**src/rtl/alu_addsub_seq.sv**
```systemverilog
// alu_addsub_seq: multi-cycle add/subtract unit. The operand pair is consumed
// SLICE bits per clock, LSB slice first, and the unit reports the per-bit
// carry chain, the propagate vector and 8085-style flags.
// Optional feature macro: ALU_BCD_EN adds per-nibble decimal adjust for
// additions with iDec=1 (requires SLICE=4). Without it iDec is ignored.
//
// state | meaning
// IDLE  | waiting for iStart, results from the last operation held
// RUN   | one slice of the operands added per cycle
// DONE  | one-cycle oDone pulse, flags valid; iStart here chains a new run
module alu_addsub_seq #(
    parameter int DATASIZE = 16,
    parameter int SLICE    = 4
) (
    input  logic                iClk,
    input  logic                iRst,
    input  logic                iStart,
    input  logic                iSub,
    input  logic                iDec,
    input  logic [DATASIZE-1:0] iA,
    input  logic [DATASIZE-1:0] iB,
    input  logic                iC,
    output logic                oBusy,
    output logic                oDone,
    output logic [DATASIZE-1:0] oS,
    output logic [DATASIZE-1:0] oC,
    output logic [DATASIZE-1:0] oP,
    output logic                oCarry,
    output logic                oAux,
    output logic                oZero,
    output logic                oParity,
    output logic                oSign
);

    localparam int NSLICE  = DATASIZE / SLICE;
    localparam int IW      = (NSLICE > 1) ? $clog2(NSLICE) : 1;
    localparam int AUX_BIT = (DATASIZE > 3) ? 3 : DATASIZE - 1;

    typedef enum logic [1:0] {
        IDLE = 2'd0,
        RUN  = 2'd1,
        DONE = 2'd2
    } state_t;

    state_t              state_q;
    logic [DATASIZE-1:0] a_q;
    logic [DATASIZE-1:0] b_q;       // B already inverted for subtract
    logic                carry_q;   // running carry between slices
    logic                sub_q;
    logic [IW-1:0]       idx_q;
    logic                busy_q;
    logic                done_q;
    logic [DATASIZE-1:0] s_q;
    logic [DATASIZE-1:0] c_q;
    logic [DATASIZE-1:0] p_q;
    logic                carry_flag_q;
    logic                aux_q;
    logic                zero_q;
    logic                parity_q;
    logic                sign_q;

`ifdef ALU_BCD_EN
    logic                dec_q;     // decimal adjust active for this run
`else
    logic                unused_dec;
    assign unused_dec = iDec;
`endif

    logic [SLICE-1:0]    a_sl;
    logic [SLICE-1:0]    b_sl;
    logic [SLICE-1:0]    sum_sl;
    logic [SLICE-1:0]    cvec_sl;
    logic [SLICE-1:0]    res_sl;
    logic                cout_sl;
    logic                cc;
    logic [SLICE:0]      bin_w;
    logic [DATASIZE-1:0] s_d;
    logic [DATASIZE-1:0] c_d;
    logic [DATASIZE-1:0] p_d;

    // Add the currently selected slice and merge it into the result vectors.
    always_comb begin
        a_sl    = '0;
        b_sl    = '0;
        sum_sl  = '0;
        cvec_sl = '0;
        bin_w   = '0;
        for (int k = 0; k < NSLICE; k++) begin
            if (idx_q == IW'(k)) begin
                a_sl = a_q[k*SLICE +: SLICE];
                b_sl = b_q[k*SLICE +: SLICE];
            end
        end
        cc = carry_q;
        for (int i = 0; i < SLICE; i++) begin
            sum_sl[i]  = a_sl[i] ^ b_sl[i] ^ cc;
            cc         = (a_sl[i] & b_sl[i]) | (cc & (a_sl[i] ^ b_sl[i]));
            cvec_sl[i] = cc;
        end
        res_sl  = sum_sl;
        cout_sl = cc;
`ifdef ALU_BCD_EN
        // Decimal adjust: a nibble above 9 (or one that carried) gets +6,
        // and the decimal carry replaces the binary one for the next slice.
        if (dec_q) begin
            bin_w = {cc, sum_sl};
            if (bin_w > (SLICE+1)'(9)) begin
                bin_w   = bin_w + (SLICE+1)'(6);
                res_sl  = bin_w[SLICE-1:0];
                cout_sl = 1'b1;
            end
        end
`endif
        s_d = s_q;
        c_d = c_q;
        p_d = p_q;
        for (int k = 0; k < NSLICE; k++) begin
            if (idx_q == IW'(k)) begin
                s_d[k*SLICE +: SLICE] = res_sl;
                c_d[k*SLICE +: SLICE] = cvec_sl;
                p_d[k*SLICE +: SLICE] = a_sl ^ b_sl;
            end
        end
    end

    // Sequencer: operand capture, one slice per RUN cycle, flag registration.
    always_ff @(posedge iClk or posedge iRst) begin
        if (iRst) begin
            state_q      <= IDLE;
            a_q          <= '0;
            b_q          <= '0;
            carry_q      <= 1'b0;
            sub_q        <= 1'b0;
            idx_q        <= '0;
            busy_q       <= 1'b0;
            done_q       <= 1'b0;
            s_q          <= '0;
            c_q          <= '0;
            p_q          <= '0;
            carry_flag_q <= 1'b0;
            aux_q        <= 1'b0;
            zero_q       <= 1'b0;
            parity_q     <= 1'b0;
            sign_q       <= 1'b0;
`ifdef ALU_BCD_EN
            dec_q        <= 1'b0;
`endif
        end else begin
            case (state_q)
                IDLE, DONE: begin
                    done_q <= 1'b0;
                    if (iStart) begin
                        a_q          <= iA;
                        b_q          <= iSub ? ~iB : iB;
                        carry_q      <= iSub ? ~iC : iC;
                        sub_q        <= iSub;
`ifdef ALU_BCD_EN
                        dec_q        <= iDec & ~iSub;
`endif
                        idx_q        <= '0;
                        s_q          <= '0;
                        c_q          <= '0;
                        p_q          <= '0;
                        carry_flag_q <= 1'b0;
                        aux_q        <= 1'b0;
                        zero_q       <= 1'b0;
                        parity_q     <= 1'b0;
                        sign_q       <= 1'b0;
                        busy_q       <= 1'b1;
                        state_q      <= RUN;
                    end else begin
                        busy_q  <= 1'b0;
                        state_q <= IDLE;
                    end
                end
                RUN: begin
                    s_q     <= s_d;
                    c_q     <= c_d;
                    p_q     <= p_d;
                    carry_q <= cout_sl;
                    idx_q   <= idx_q + IW'(1);
                    if (idx_q == IW'(NSLICE - 1)) begin
                        carry_flag_q <= cout_sl ^ sub_q;
                        aux_q        <= c_d[AUX_BIT];
                        zero_q       <= (s_d == '0);
                        parity_q     <= ~^s_d;
                        sign_q       <= s_d[DATASIZE-1];
                        busy_q       <= 1'b0;
                        done_q       <= 1'b1;
                        state_q      <= DONE;
                    end
                end
                default: begin
                    busy_q  <= 1'b0;
                    done_q  <= 1'b0;
                    state_q <= IDLE;
                end
            endcase
        end
    end

    assign oBusy   = busy_q;
    assign oDone   = done_q;
    assign oS      = s_q;
    assign oC      = c_q;
    assign oP      = p_q;
    assign oCarry  = carry_flag_q;
    assign oAux    = aux_q;
    assign oZero   = zero_q;
    assign oParity = parity_q;
    assign oSign   = sign_q;

endmodule
```
**config.mk**
```make
export PLATFORM = asap7
export DESIGN_NAME = alu_addsub_seq
export DESIGN_NICKNAME = d
export VERILOG_FILES = /design/src/rtl/alu_addsub_seq.sv
export SDC_FILE = /design/constraint.sdc
export NUM_CORES = 1
export LEC_CHECK = 0
export ABC_AREA = 1
export ABC_CLOCK_PERIOD_IN_PS = 1390
export BUFFER_PORTS_ARGS = -buffer_cell BUFx3_ASAP7_75t_R
export CAP_MARGIN = 15
export CELL_PAD_IN_SITES_DETAIL_PLACEMENT = 1
export CELL_PAD_IN_SITES_GLOBAL_PLACEMENT = 2
export CORE_ASPECT_RATIO = 1.75
export CORE_MARGIN = 1.5
export CORE_UTILIZATION = 30
export CORNER = BC
export CTS_BUF_LIST = BUFx8_ASAP7_75t_R BUFx16f_ASAP7_75t_R
export DETAILED_ROUTE_END_ITERATION = 8
export HOLD_SLACK_MARGIN = 15.0
export PLACE_DENSITY_LB_ADDON = 0.1
export SYNTH_ARGS = -nofsm -noshare
export SYNTH_HDL_FRONTEND = slang
export SYNTH_SLANG_ARGS = --single-unit
```
**constraint.sdc**
```tcl
# times in ps, capacitances in fF
create_clock -name iClk -period 1390 [get_ports iClk]
set_input_delay 0 -clock iClk [delete_from_list [all_inputs] [get_ports iClk]]
set_output_delay 0 -clock iClk [all_outputs]
set_load 2 [all_outputs]
```
After elaboration in Yosys (flattened, before gate mapping). Cells that the tools add are included.

Bits in registers: 93. Latch bits: 0. Bits in writable memories: 0. ROM bits: 0. Input bits: 38. Output and inout bits: 55. Logic and storage cells: 119. Memories kept: 0.

Add/sub/neg operators: 1. Multipliers: 0. Divide/modulo/power cells: 0. $lt $le $gt $ge: 0. Eq/ne operators: 10. Shifts and indexed selects: 0. Muxes and demuxes: 49. Bitwise logic cells: 24. Reduce and logical (&&, ||, !) cells: 12.

Operators by type and width (number): one-hot mux 16 bit (2 select lines) (3); 2-to-1 mux 4 bit (20); 2-to-1 mux 16 bit (2); logical NOT 16 bit (1); NOT 16 bit (1); XNOR reduction 16 bit (1); one-hot mux 1 bit (2 select lines) (7); 2-to-1 mux 1 bit (13); AND reduction 3 bit (4); != test 2 bit (second input constant) (5); XOR 1 bit (9); bitwise AND 1 bit (8); one-hot mux 2 bit (2 select lines) (2); equality test 2 bit (second input constant) (3); equality test 2 x 1 -> 1 bit (second input constant) (2); logical NOT 2 bit (2); 2-to-1 mux 2 bit (2); bitwise OR 1 bit (4); AND reduction 2 bit (2); XOR 4 bit (1); adder 2 x 1 -> 2 bit (second input constant) (1); nonzero test 2 bit (1); OR reduction 2 bit (1); NOT 1 bit (1).

Depth between registers and ports, before layout. Gate-level depths: netlist of run 1.

Depth after elaboration: 17. Mapped depth: 22. Mapped depth without buffers: 21.

Worst setup path before layout of run 1. OpenSTA, ideal clock, no wires.

Kind: register to register. Start: register idx_q[0]. End: register parity_q, in the netlist oParity. Setup time: 15.0 ps. Arrival time: 483.4 ps. Data required time: 1375.0 ps. Path slack: 891.6 ps. Cell stages (with the launch flop): 23. Period minus slack after synthesis: 498.4 ps. Cells stage by stage: DFFASRHQNx1 > BUFx12f > NOR2x2 > INVx4 > BUFx12f > NOR2x1 > OR3x1 > NOR2x1 > INVx2 > FAx1 > INVx1 > FAx1 > INVx1 > FAx1 > INVx1 > FAx1 > NAND3x1 > NAND2x1 > XOR2x2 > XOR2x2 > XOR2x2 > XOR2x1 > OAI21x1.

Cells in the longest elaborated chain, start to end: 17. Elaborated cells between the ends (all ways): 38. Those cells by class: eq/ne: 4; mux: 14; bitwise: 17; reduce/logical: 3.

Ends and longest elaborated chain: from (decl) (RTL line 50) `logic [IW-1:0] idx_q;`; from (signal assigned) (RTL line 181) `idx_q <= idx_q + IW'(1);`; logical NOT 2 bit (RTL line 89, 118); 2-to-1 mux 4 bit (4 in a row) (RTL line 89) `if (idx_q == IW'(k)) begin`; XOR 1 bit (RTL line 96, 97); bitwise AND 1 bit (RTL line 97) `cc = (a_sl[i] & b_sl[i]) | (cc & (a_sl[i] ^ b_sl[i]));`; bitwise OR 1 bit (RTL line 97); bitwise AND 1 bit (RTL line 97); bitwise OR 1 bit (RTL line 97); bitwise AND 1 bit (RTL line 97); bitwise OR 1 bit (RTL line 97); XOR 1 bit (RTL line 96) `sum_sl[i] = a_sl[i] ^ b_sl[i] ^ cc;`; 2-to-1 mux 4 bit (RTL line 118) `if (idx_q == IW'(k)) begin`; XNOR reduction 16 bit (RTL line 186) `parity_q <= ~^s_d;`; 2-to-1 mux 1 bit (RTL line 182) `if (idx_q == IW'(NSLICE - 1)) begin`; one-hot mux 1 bit (2 select lines) (RTL line 149) `case (state_q)`; to (signal assigned) (RTL line 186); to (decl) (RTL line 59) `logic parity_q;`.

Parallel ways exist; a longest one is shown, timed or not. The select of a mux whose other input is x is not followed. A chain may end at the register's enable or synchronous reset.

Worst setup path in the final report of run 1. Ends and elaborated chain as after synthesis.

==> flow_metrics.env, run 1 <==
export IMPL_cts_buffers=9
export IMPL_synth_cell_types=32
export IMPL_row_count=76
export IMPL_numPortBuffers=91
export IMPL_final_common_cell="BUFx2"
export IMPL_drt_wl_total_mm=1.95
export IMPL_skew_ps=3.50
export IMPL_fin_crit_ps=652
export IMPL_grt_max_degree=57
export IMPL_wl_m2_um=721
export IMPL_grtUsageTotal_pct=6.88
export IMPL_fp_dieH_um=23.8
export IMPL_seqCellArea_um2=34.5
export IMPL_clkTransAtPathRegs_ps=14
export IMPL_wl_m4_um=132
export IMPL_tns_ps=0
export IMPL_ys_ff_latch=91
export IMPL_avgSynthCellArea_um2=0.144
export IMPL_finalSetupViolCount=0
export IMPL_period_share_pct=46.9
export IMPL_place_hpwl_mm=1.37
export IMPL_cp_end_kind="flop"
export IMPL_num_vias=5604
export IMPL_synthCells=517
export IMPL_syn2layout_area_growth_pct=35.2
export IMPL_die_area_um2=355
export IMPL_reg2regPathDepth=21
export IMPL_cp_start_kind="flop"
export IMPL_synth_warnings=1
export IMPL_ios=93
export IMPL_worstPathArrival_ps=681
export IMPL_relSlewSlack_pct=36.6
export IMPL_fmax_ghz=1.53
export IMPL_syn_cell_area_um2=74.4
export IMPL_cts_tree="built"
export IMPL_drc_errors=0
export IMPL_nFillCells=1586
export IMPL_cts_htree_levels=3
export IMPL_cp_slowest_cell="FAx1"
export IMPL_timing_final_hold_violations=0
export IMPL_routedWlPerCell_um=1.99
export IMPL_layout_drive_gt1_share_pct=36.4
export IMPL_hold_path_class="in2reg"
export IMPL_dr_pass1_iters=4
export IMPL_via_per_inst=5.73
export IMPL_drt_initial_drc_count=92
export IMPL_nets=863
export IMPL_place_gp_congestion=0.522
export IMPL_worstMarginPinSlew_ps=203
export IMPL_crit_chain="BUFx3 > NOR2x2 > INVx4 > NOR2x1 > OR3x1 > NOR2x1 > INVx2 > FAx1 > INVx1 > FAx1 > INVx1 > FAx1 > INVx1 > FAx1 > NAND3x1 > NAND2x1 > XOR2x2 > XOR2x2 > XOR2x2 > XOR2x1 > OAI21x1"
export IMPL_route_m3_wl_mm=1.02
export IMPL_core_um2=244
export IMPL_cp_top_family="adder cells"
export IMPL_maxSlewViolCount=0
export IMPL_highest_layer="M5"
export IMPL_cts_sinks=91
export IMPL_critPathRequiredTime_ps=1418
export IMPL_die_x_um=14.9
export IMPL_antenna_left=0
export IMPL_clk_latency_ps=44
export IMPL_drv_cap=0
export IMPL_ys_seq_area_share_pct=46.4
export IMPL_critPathKind="reg2reg"
export IMPL_path_max_fanout=20
export IMPL_grt_pass1_vias=5590
export IMPL_initial_core_util_pct=30.5
export IMPL_grt_first_pass_wirelength_mm=3.03
export IMPL_final_cell_mix="BUFx2, INVx1, BUFx3"
export IMPL_status="finished clean"
export IMPL_grt_ovfl_total=0
export IMPL_slowest_delay_ps=103
export IMPL_hold_depth=6
export IMPL_rsz0062_at_grt="false"
export IMPL_cts_buffer_depth=2
export IMPL_multiInputGateArea_um2=32.3
export IMPL_antenna_cells=0
export IMPL_cts_root_buf="BUFx8"
export IMPL_cp_common_cell="FAx1"
export IMPL_critical_path_cell_count=21
export IMPL_critical_path_buf_inv_count=6
## flip-flops by register name, indices dropped and copies added, names as in the netlist, 2 cells and up
signal  cells
a_q        16
oC         16
idx_q       2
oS         16
b_q        16
oP         16
## kinds of logic after synthesis
kind of cell,Yosys count,share of synthesized area [%]
compound gates,134,18.9
buf+inv,130,10.1
simple gates,123,16.0
flops,91,46.4
xor+xnor,34,7.37
fa+ha+maj,4,1.10
other cells,1,0.0588
## Yosys cell counts
cell type / count / share of area [%]
AND2x2: 6 / 0.71
AND3x1: 20 / 2.4
AO21x1: 66 / 7.8
AO21x2: 1 / 0.14
AO221x1: 1 / 0.20
AO22x1: 8 / 1.4
AO32x1: 20 / 3.1
AOI21x1: 7 / 1.1
BUFx12f: 3 / 1.1
BUFx2: 18 / 1.8
BUFx3: 2 / 0.24
BUFx4f: 2 / 0.31
BUFx6f: 3 / 0.59
DFFASRHQNx1: 91 / 46
FAx1: 4 / 1.1
INVx1: 97 / 5.7
INVx2: 3 / 0.24
INVx4: 2 / 0.24
NAND2x1: 23 / 2.7
NAND2x2: 3 / 0.59
NAND3x1: 12 / 2.6
NOR2x1: 53 / 6.2
NOR2x2: 1 / 0.20
OA21x2: 3 / 0.41
OAI21x1: 19 / 3.0
OAI22x1: 9 / 1.8
OR2x2: 2 / 0.24
OR3x1: 1 / 0.12
OR5x1: 2 / 0.31
TIEHIx1: 1 / 0.059
XOR2x1: 2 / 0.47
XOR2x2: 32 / 6.9
## worst reg2reg max path, delay by kind of cell (launching register included)
kind / cells / stage delay [ps]
adder cells (fa/ha/maj): 4 / 162
buffers and inverters: 6 / 157
AND/OR/NAND/NOR: 6 / 143
XOR/XNOR: 4 / 93
flip-flops: 1 / 75
AO/OA/AOI/OAI: 1 / 9
## path summary, 6_finish.rpt
path | startpoint | slack [ps] | end
max | idx_q[0] | 738 | oParity
min | iB[3] | 19 | b_q[3]
max reg2reg | idx_q[0] | 738 | oParity
min reg2reg | oZero | 40 | oZero
max in group asynchronous | iRst | 1273 | oS[10]
min in group asynchronous | iRst | 27 | a_q[0]
## cell type report
type	count	share of cell area [%]
clock inverters	5	0.623
clock buffers	11	1.91
multi-input cells	295	32.1
tie cells	91	3.96
well taps	152	4.41
flip-flops and latches	91	34.3
inverters	102	4.58
repair buffers	231	18.1
## layer usage
| metal | GRT usage [%] | up-vias |
|---|---|---|
| M1 | - | 2162 |
| M2 | 13.6 | 3151 |
| M3 | 15.0 | 231 |
| M4 | 2.29 | 60 |
| M5 | 2.54 | 0 |
| M6 | 0 | 0 |
| M7 | 0 | - |
## metrics by stage
step	utilization (%)	worst slack, ps	area (um^2)	hold WS (ps)	cells
finish	41.3	738	101	19.0	978
global placement	36.1	737	88.0	13.9	825
CTS	41.3	735	101	16.3	978
global route	41.3	713	101	16.7	978
floorplan	-	892	78.3	2.92	607
detailed placement	36.1	739	88.0	14.0	825
## timing repair
| action | in CTS | in global routing |
|---|---|---|
| hold endpoints to repair | 72 | 0 |
| setup buffers | 0 | 0 |
| gates resized for setup | 0 | 0 |
| hold buffers | 137 | 0 |
Power of run 1 is left out: the tool's default activity adds up to more than one toggle a clock period on the data nets, which glitch-free logic cannot reach.
==> inputs of run 2 (changes only) <==
--- a/config.mk
+++ b/config.mk
@@ -6,7 +6,7 @@
 export NUM_CORES = 1
 export LEC_CHECK = 0
 export ABC_AREA = 1
-export ABC_CLOCK_PERIOD_IN_PS = 1390
+export ABC_CLOCK_PERIOD_IN_PS = 680
 export BUFFER_PORTS_ARGS = -buffer_cell BUFx3_ASAP7_75t_R
 export CAP_MARGIN = 15
 export CELL_PAD_IN_SITES_DETAIL_PLACEMENT = 1
==> constraint.sdc (replaced) <==
# times in ps, capacitances in fF
create_clock -name iClk -period 680 [get_ports iClk]
set_input_delay 0 -clock iClk [delete_from_list [all_inputs] [get_ports iClk]]
set_output_delay 0 -clock iClk [all_outputs]
set_load 2 [all_outputs]
==> run 2 against run 1 <==
Net effect:
- critical endpoint unchanged
- hold slack lost 0.11 ps
- register-to-register slack lost 640 ps
- clock skew shrank 1.0 ps
- non-clock buffer count shrank 4
- worst setup slack lost 640 ps
- final area shrank 0.38%
==> flow_metrics.env, run 2 (same netlist as run 1, synthesis figures left out) <==
export IMPL_timing_final_hold_violations=0
export IMPL_postCtsHoldBufs=131
export IMPL_clkTransAtPathRegs_ps=14
export IMPL_grtUsageTotal_pct=6.65
export IMPL_grt_ovfl_total=0
export IMPL_grt_max_degree=57
export IMPL_cts_root_buf="BUFx8"
export IMPL_final_common_cell="BUFx2"
export IMPL_path_max_fanout=13
export IMPL_clk_latency_ps=43
export IMPL_finalSetupViolCount=0
export IMPL_dr_pass1_iters=3
export IMPL_cp_endpoint="oParity"
export IMPL_drt_initial_drc_count=100
export IMPL_placed_area_um2=88.2
export IMPL_grt_first_pass_wirelength_mm=2.94
export IMPL_slowest_delay_ps=88
export IMPL_startpoint="idx_q[0]"
export IMPL_die_area_um2=355
export IMPL_dp_cells=827
export IMPL_via_per_inst=5.64
export IMPL_cts_buffer_depth=2
export IMPL_place_hpwl_mm=1.37
export IMPL_layout_drive_gt1_share_pct=36.0
export IMPL_worstMarginPinSlew_ps=202
export IMPL_worstPathArrival_ps=608
export IMPL_rsz0062_at_grt="false"
export IMPL_status="finished clean"
export IMPL_cp_slowest_cell="FAx1"
export IMPL_rrSetupSlack_ps=100
export IMPL_syn2layout_area_growth_pct=34.7
export IMPL_cts_tree="built"
export IMPL_r2r_start="idx_q[0]"
export IMPL_antenna_cells=0
export IMPL_stdcell_area_um2=100
export IMPL_routedWlPerCell_um=1.94
export IMPL_antenna_left=0
export IMPL_cts_htree_levels=3
export IMPL_row_count=76
export IMPL_drv_cap=0
export IMPL_place_gp_congestion=0.512
export IMPL_period_share_pct=85.3
export IMPL_numPortBuffers=91
export IMPL_reg2regPathDepth=21
export IMPL_hold_path_class="in2reg"
export IMPL_cts_sinks=91
export IMPL_final_cells=974
export IMPL_skew_ps=2.49
export IMPL_cp_start_kind="flop"
export IMPL_cts_buffers=9
export IMPL_cp_end_kind="flop"
export IMPL_critPathRequiredTime_ps=709
export IMPL_initial_core_util_pct=30.5
export IMPL_critPathKind="reg2reg"
export IMPL_nets=859
export IMPL_post_cts_setup_buffers=0
export IMPL_core_um2=244
export IMPL_worst_slack_ps=100
export IMPL_fp_dieH_um=23.8
export IMPL_post_cts_resize_count=0
export IMPL_die_x_um=14.9
export IMPL_ios=93
export IMPL_fin_crit_ps=580
export IMPL_tns_ps=0
export IMPL_relSlewSlack_pct=37.0
export IMPL_num_vias=5498
export IMPL_drt_wl_total_mm=1.89
export IMPL_maxSlewViolCount=0
export IMPL_fmax_ghz=1.72
export IMPL_final_cell_mix="BUFx2, INVx1, BUFx3"
export IMPL_r2r_end="oParity"
export IMPL_grt_pass1_vias=5476
export IMPL_drc_errors=0
export IMPL_dp_slack_ps=96.6
export IMPL_crit_chain="INVx4 > NOR2x1 > INVx1 > NOR2x1 > OR3x1 > NOR2x1 > INVx2 > FAx1 > INVx1 > FAx1 > INVx1 > FAx1 > INVx1 > FAx1 > NAND3x1 > NAND2x1 > XOR2x2 > XOR2x2 > XOR2x2 > XOR2x1 > OAI21x1"
## run 2: cell types whose count changed in the layout (fill, tap and decap cells not counted), sizes merged
cell,delta
BUF,-5
INV,+1
## run 2: worst min path at each step
stage | from | to | slack [ps] | depth (start not counted)
after floorplan | iA[10] | a_q[10] | 3 | 1
after global placement | iA[14] | a_q[14] | 14 | 2
after detailed placement | iA[9] | a_q[9] | 14 | 2
after CTS | iB[14] | b_q[14] | 16 | 6
after global routing | iB[3] | b_q[3] | 17 | 6
final | iB[14] | b_q[14] | 19 | 6
## run 2: layer usage
layer | GRT usage, % | vias to the layer above | wire length [um]
M6 | 0 | 0 | 0
M7 | 0 | - | 0
M2 | 13.5 | 3148 | 745
M3 | 14.7 | 152 | 1010
M4 | 2.01 | 45 | 81
M1 | - | 2153 | -
M5 | 2.00 | 0 | 57
## run 2: cell type report
| type | instances | area (um^2) |
|---|---|---|
| clock inverters | 6 | 0.685 |
| clock buffers | 10 | 1.75 |
| well taps | 152 | 4.43 |
| multi-input cells | 295 | 32.3 |
| repair buffers | 227 | 17.9 |
| fillers | 1596 | 144 |
| inverters | 102 | 4.61 |
| flip-flops and latches | 91 | 34.5 |
| tie cells | 91 | 3.98 |
## run 2: per-stage QoR
stage	hold slack, ps	utilization (%)
after CTS	16.5	41.1
after detailed placement	14.0	36.2
after global routing	16.9	41.1
after floorplan	2.92	-
final	18.9	41.1
after global placement	13.9	36.2
## run 2: critical path: cells and delay by family (launching register included)
family,cells,cell delay (ps)
XOR/XNOR,4,92
flip-flops,1,70
AND/OR/NAND/NOR,6,116
AO/OA/AOI/OAI,1,9
adder cells (fa/ha/maj),4,145
buffers and inverters,6,128
Power of run 2 is left out for the same reason.
==> inputs of run 3 (changes only) <==
--- a/config.mk
+++ b/config.mk
@@ -5,7 +5,6 @@
 export SDC_FILE = /design/constraint.sdc
 export NUM_CORES = 1
 export LEC_CHECK = 0
-export ABC_AREA = 1
 export ABC_CLOCK_PERIOD_IN_PS = 680
 export BUFFER_PORTS_ARGS = -buffer_cell BUFx3_ASAP7_75t_R
 export CAP_MARGIN = 15
@@ -18,7 +17,8 @@
 export CTS_BUF_LIST = BUFx8_ASAP7_75t_R BUFx16f_ASAP7_75t_R
 export DETAILED_ROUTE_END_ITERATION = 8
 export HOLD_SLACK_MARGIN = 15.0
-export PLACE_DENSITY_LB_ADDON = 0.1
+export PLACE_DENSITY = 0.71
+export SLEW_MARGIN = 30
 export SYNTH_ARGS = -nofsm -noshare
 export SYNTH_HDL_FRONTEND = slang
 export SYNTH_SLANG_ARGS = --single-unit
==> run 3 against run 2 <==
Net effect:
- utilization rose by 0.25 points
- die area is 1.3% higher
- routed wire length is 5.4% higher
- sequential share of layout area fell by 0.81 points
- non-clock buffer count up 9
- fmax fell by 0.18%
==> flow_metrics.env, run 3 <==
export IMPL_synth_cell_types=36
export IMPL_cts_buffers=9
export IMPL_yosysTopAreaCell="DFFASRHQNx1"
export IMPL_clkTransAtPathRegs_ps=14
export IMPL_maxSlewViolCount=0
export IMPL_status="finished clean"
export IMPL_place_gp_congestion=0.536
export IMPL_final_common_cell="BUFx2"
export IMPL_seqCellArea_um2=34.5
export IMPL_routedWlPerCell_um=2.03
export IMPL_ys_seq_area_share_pct=45.7
export IMPL_hold_depth=6
export IMPL_ios=93
export IMPL_skew_ps=2.97
export IMPL_cp_slowest_cell="FAx1"
export IMPL_grtUsageTotal_pct=6.73
export IMPL_antenna_left=0
export IMPL_drc_errors=0
export IMPL_syn2layout_area_growth_pct=35.9
export IMPL_critical_path_buf_inv_count=6
export IMPL_synth_common_cells="DFFASRHQNx1, INVx1, AO21x1"
export IMPL_cts_htree_levels=3
export IMPL_relSlewSlack_pct=51.5
export IMPL_cts_root_buf="BUFx8"
export IMPL_cp_end_kind="flop"
export IMPL_rrSetupSlack_ps=99
export IMPL_synthMostInstantiatedCell="DFFASRHQNx1"
export IMPL_die_area_um2=360
export IMPL_nFillCells=1612
export IMPL_rsz0062_at_grt="false"
export IMPL_fin_crit_ps=581
export IMPL_nets=866
export IMPL_tns_ps=0
export IMPL_synth_top_cell_area_share_pct=45.7
export IMPL_synthFlopType="DFFASRHQNx1"
export IMPL_cts_tree="built"
export IMPL_highest_layer="M5"
export IMPL_critPathRequiredTime_ps=709
export IMPL_multiInputGateArea_um2=34.7
export IMPL_ys_top_cells_by_area="DFFASRHQNx1, AO21x1, NAND2x1, OA21x2, INVx1"
export IMPL_finalSetupViolCount=0
export IMPL_post_cts_setup_buffers=0
export IMPL_dr_pass1_iters=3
export IMPL_r2r_end="oParity"
export IMPL_cts_buffer_depth=2
export IMPL_synthCells=520
export IMPL_hold_start="iA[15]"
export IMPL_drt_initial_drc_count=102
export IMPL_hold_path_class="in2reg"
export IMPL_critPathKind="reg2reg"
export IMPL_cp_top_family="adder cells"
export IMPL_slowest_delay_ps=84
export IMPL_drt_wl_total_mm=1.99
export IMPL_post_cts_resize_count=0
export IMPL_row_count=77
export IMPL_avgSynthCellArea_um2=0.145
export IMPL_worstMarginPinSlew_ps=155
export IMPL_crit_chain="BUFx3 > NOR2x1 > AO21x1 > AO21x1 > FAx1 > INVx1 > FAx1 > INVx1 > FAx1 > INVx1 > FAx1 > BUFx3 > BUFx3 > XOR2x2 > OR3x1 > OA211x2 > XNOR2x1 > NOR3x1 > OR3x1 > AO31x2"
export IMPL_r2r_start="idx_q[0]"
export IMPL_cts_sinks=91
export IMPL_hold_end="a_q[15]"
export IMPL_ys_ff_latch=91
export IMPL_cp_common_cell="FAx1"
export IMPL_path_max_fanout=14
export IMPL_worstPathArrival_ps=610
export IMPL_antenna_cells=0
export IMPL_cp_start_kind="flop"
export IMPL_clk_latency_ps=43
export IMPL_synth_warnings=1
export IMPL_drv_cap=0
export IMPL_initial_core_util_pct=30.4
export IMPL_via_per_inst=5.93
export IMPL_layout_drive_gt1_share_pct=45.2
export IMPL_grt_pass1_vias=5743
export IMPL_place_hpwl_mm=1.49
export IMPL_num_vias=5826
export IMPL_fmax_ghz=1.72
export IMPL_core_um2=248
export IMPL_wl_m4_um=91
export IMPL_timing_final_hold_violations=0
export IMPL_numPortBuffers=91
export IMPL_period_share_pct=85.4
export IMPL_die_x_um=15.0
export IMPL_route_m3_wl_mm=1.11
export IMPL_wl_m2_um=720
export IMPL_syn_cell_area_um2=75.5
export IMPL_final_cell_mix="BUFx2, BUFx3, DFFASRHQNx1, TIEHIx1, INVx1"
export IMPL_grt_max_degree=56
export IMPL_grt_first_pass_wirelength_mm=3.08
export IMPL_grt_ovfl_total=0
export IMPL_fp_dieH_um=24.0
export IMPL_async_flop_share_pct=100
export IMPL_reg2regPathDepth=20
[run 3: cell count changes in the layout (fill, tap and decap cells not counted), moves of 15 or more]
cell     previous run  this run
AND3x1             20        36
NOR2x1             53         7
INVx1              97        73
AO32x1             20         3
XNOR2x2             0        15
OA21x2              3        41
NAND2x1            23        48
[run 3: what timing repair did]
action,in CTS,in global routing
endpoints found under the hold margin,71,11
hold buffers,130,1
setup endpoints to repair,0,0
[run 3: metal layers]
| metal | up-vias | GRT usage, % |
|---|---|---|
| M1 | 2210 | - |
| M2 | 3335 | 13.0 |
| M3 | 230 | 15.8 |
| M4 | 51 | 1.32 |
| M5 | 0 | 2.18 |
| M6 | 0 | 0 |
| M7 | - | 0 |
[run 3: cell type report]
cell class	count	share of cell area (%)
Sequential cell	91	33.6
Inverter	78	3.40
Timing Repair Buffer	236	18.7
Tap cell	154	4.38
Clock inverter	6	0.682
Clock buffer	9	1.53
Tie cell	91	3.88
Multi-Input combinational cell	317	33.8
[run 3: logic make-up (layout without fill, tap and decap cells)]
| family | after synthesis | after routing | share of synthesized area, % |
|---|---|---|---|
| buffers and inverters | 111 | 329 | 8.42 |
| AO/OA/AOI/OAI | 147 | 147 | 21.5 |
| AND/OR/NAND/NOR | 131 | 131 | 15.7 |
| XOR/XNOR | 35 | 35 | 7.47 |
| other | 1 | 91 | 0.0579 |
| flip-flops | 91 | 91 | 45.7 |
| adder cells (fa/ha/maj) | 4 | 4 | 1.08 |
[run 3: metrics by stage]
step	worst slack (ps)	hold slack (ps)	util, %	area (um^2)	std cells
after floorplan	169	4.88	-	79.4	610
after global placement	38.2	15.6	36.2	89.8	830
after detailed placement	101	15.6	36.6	90.8	836
after CTS	97.2	15.0	41.3	103	981
after global routing	76.6	16.2	41.3	103	982
final	99.2	16.2	41.3	103	982
[run 3: worst max path at each step]
stage | start | to | slack (ps) | cells past startpoint
after floorplan | idx_q[1] | oParity | 169 | 19
after global placement | idx_q[0] | oParity | 38 | 18
after detailed placement | idx_q[0] | oParity | 101 | 20
after CTS | idx_q[0] | oParity | 97 | 20
after global routing | idx_q[0] | oParity | 77 | 20
final | idx_q[0] | oParity | 99 | 20
[run 3: worst reg2reg max path, stage by stage (launching register included)]
cell and delay, ps:
DFFASRHQNx1 66, BUFx3 34, NOR2x1 13, AO21x1 17
AO21x1 21, FAx1 25, INVx1 22, FAx1 29
INVx1 23, FAx1 28, INVx1 23, FAx1 84
BUFx3 28, BUFx3 22, XOR2x2 20, OR3x1 20
OA211x2 28, XNOR2x1 19, NOR3x1 15, OR3x1 16
AO31x2 16
Power of run 3 is left out for the same reason.
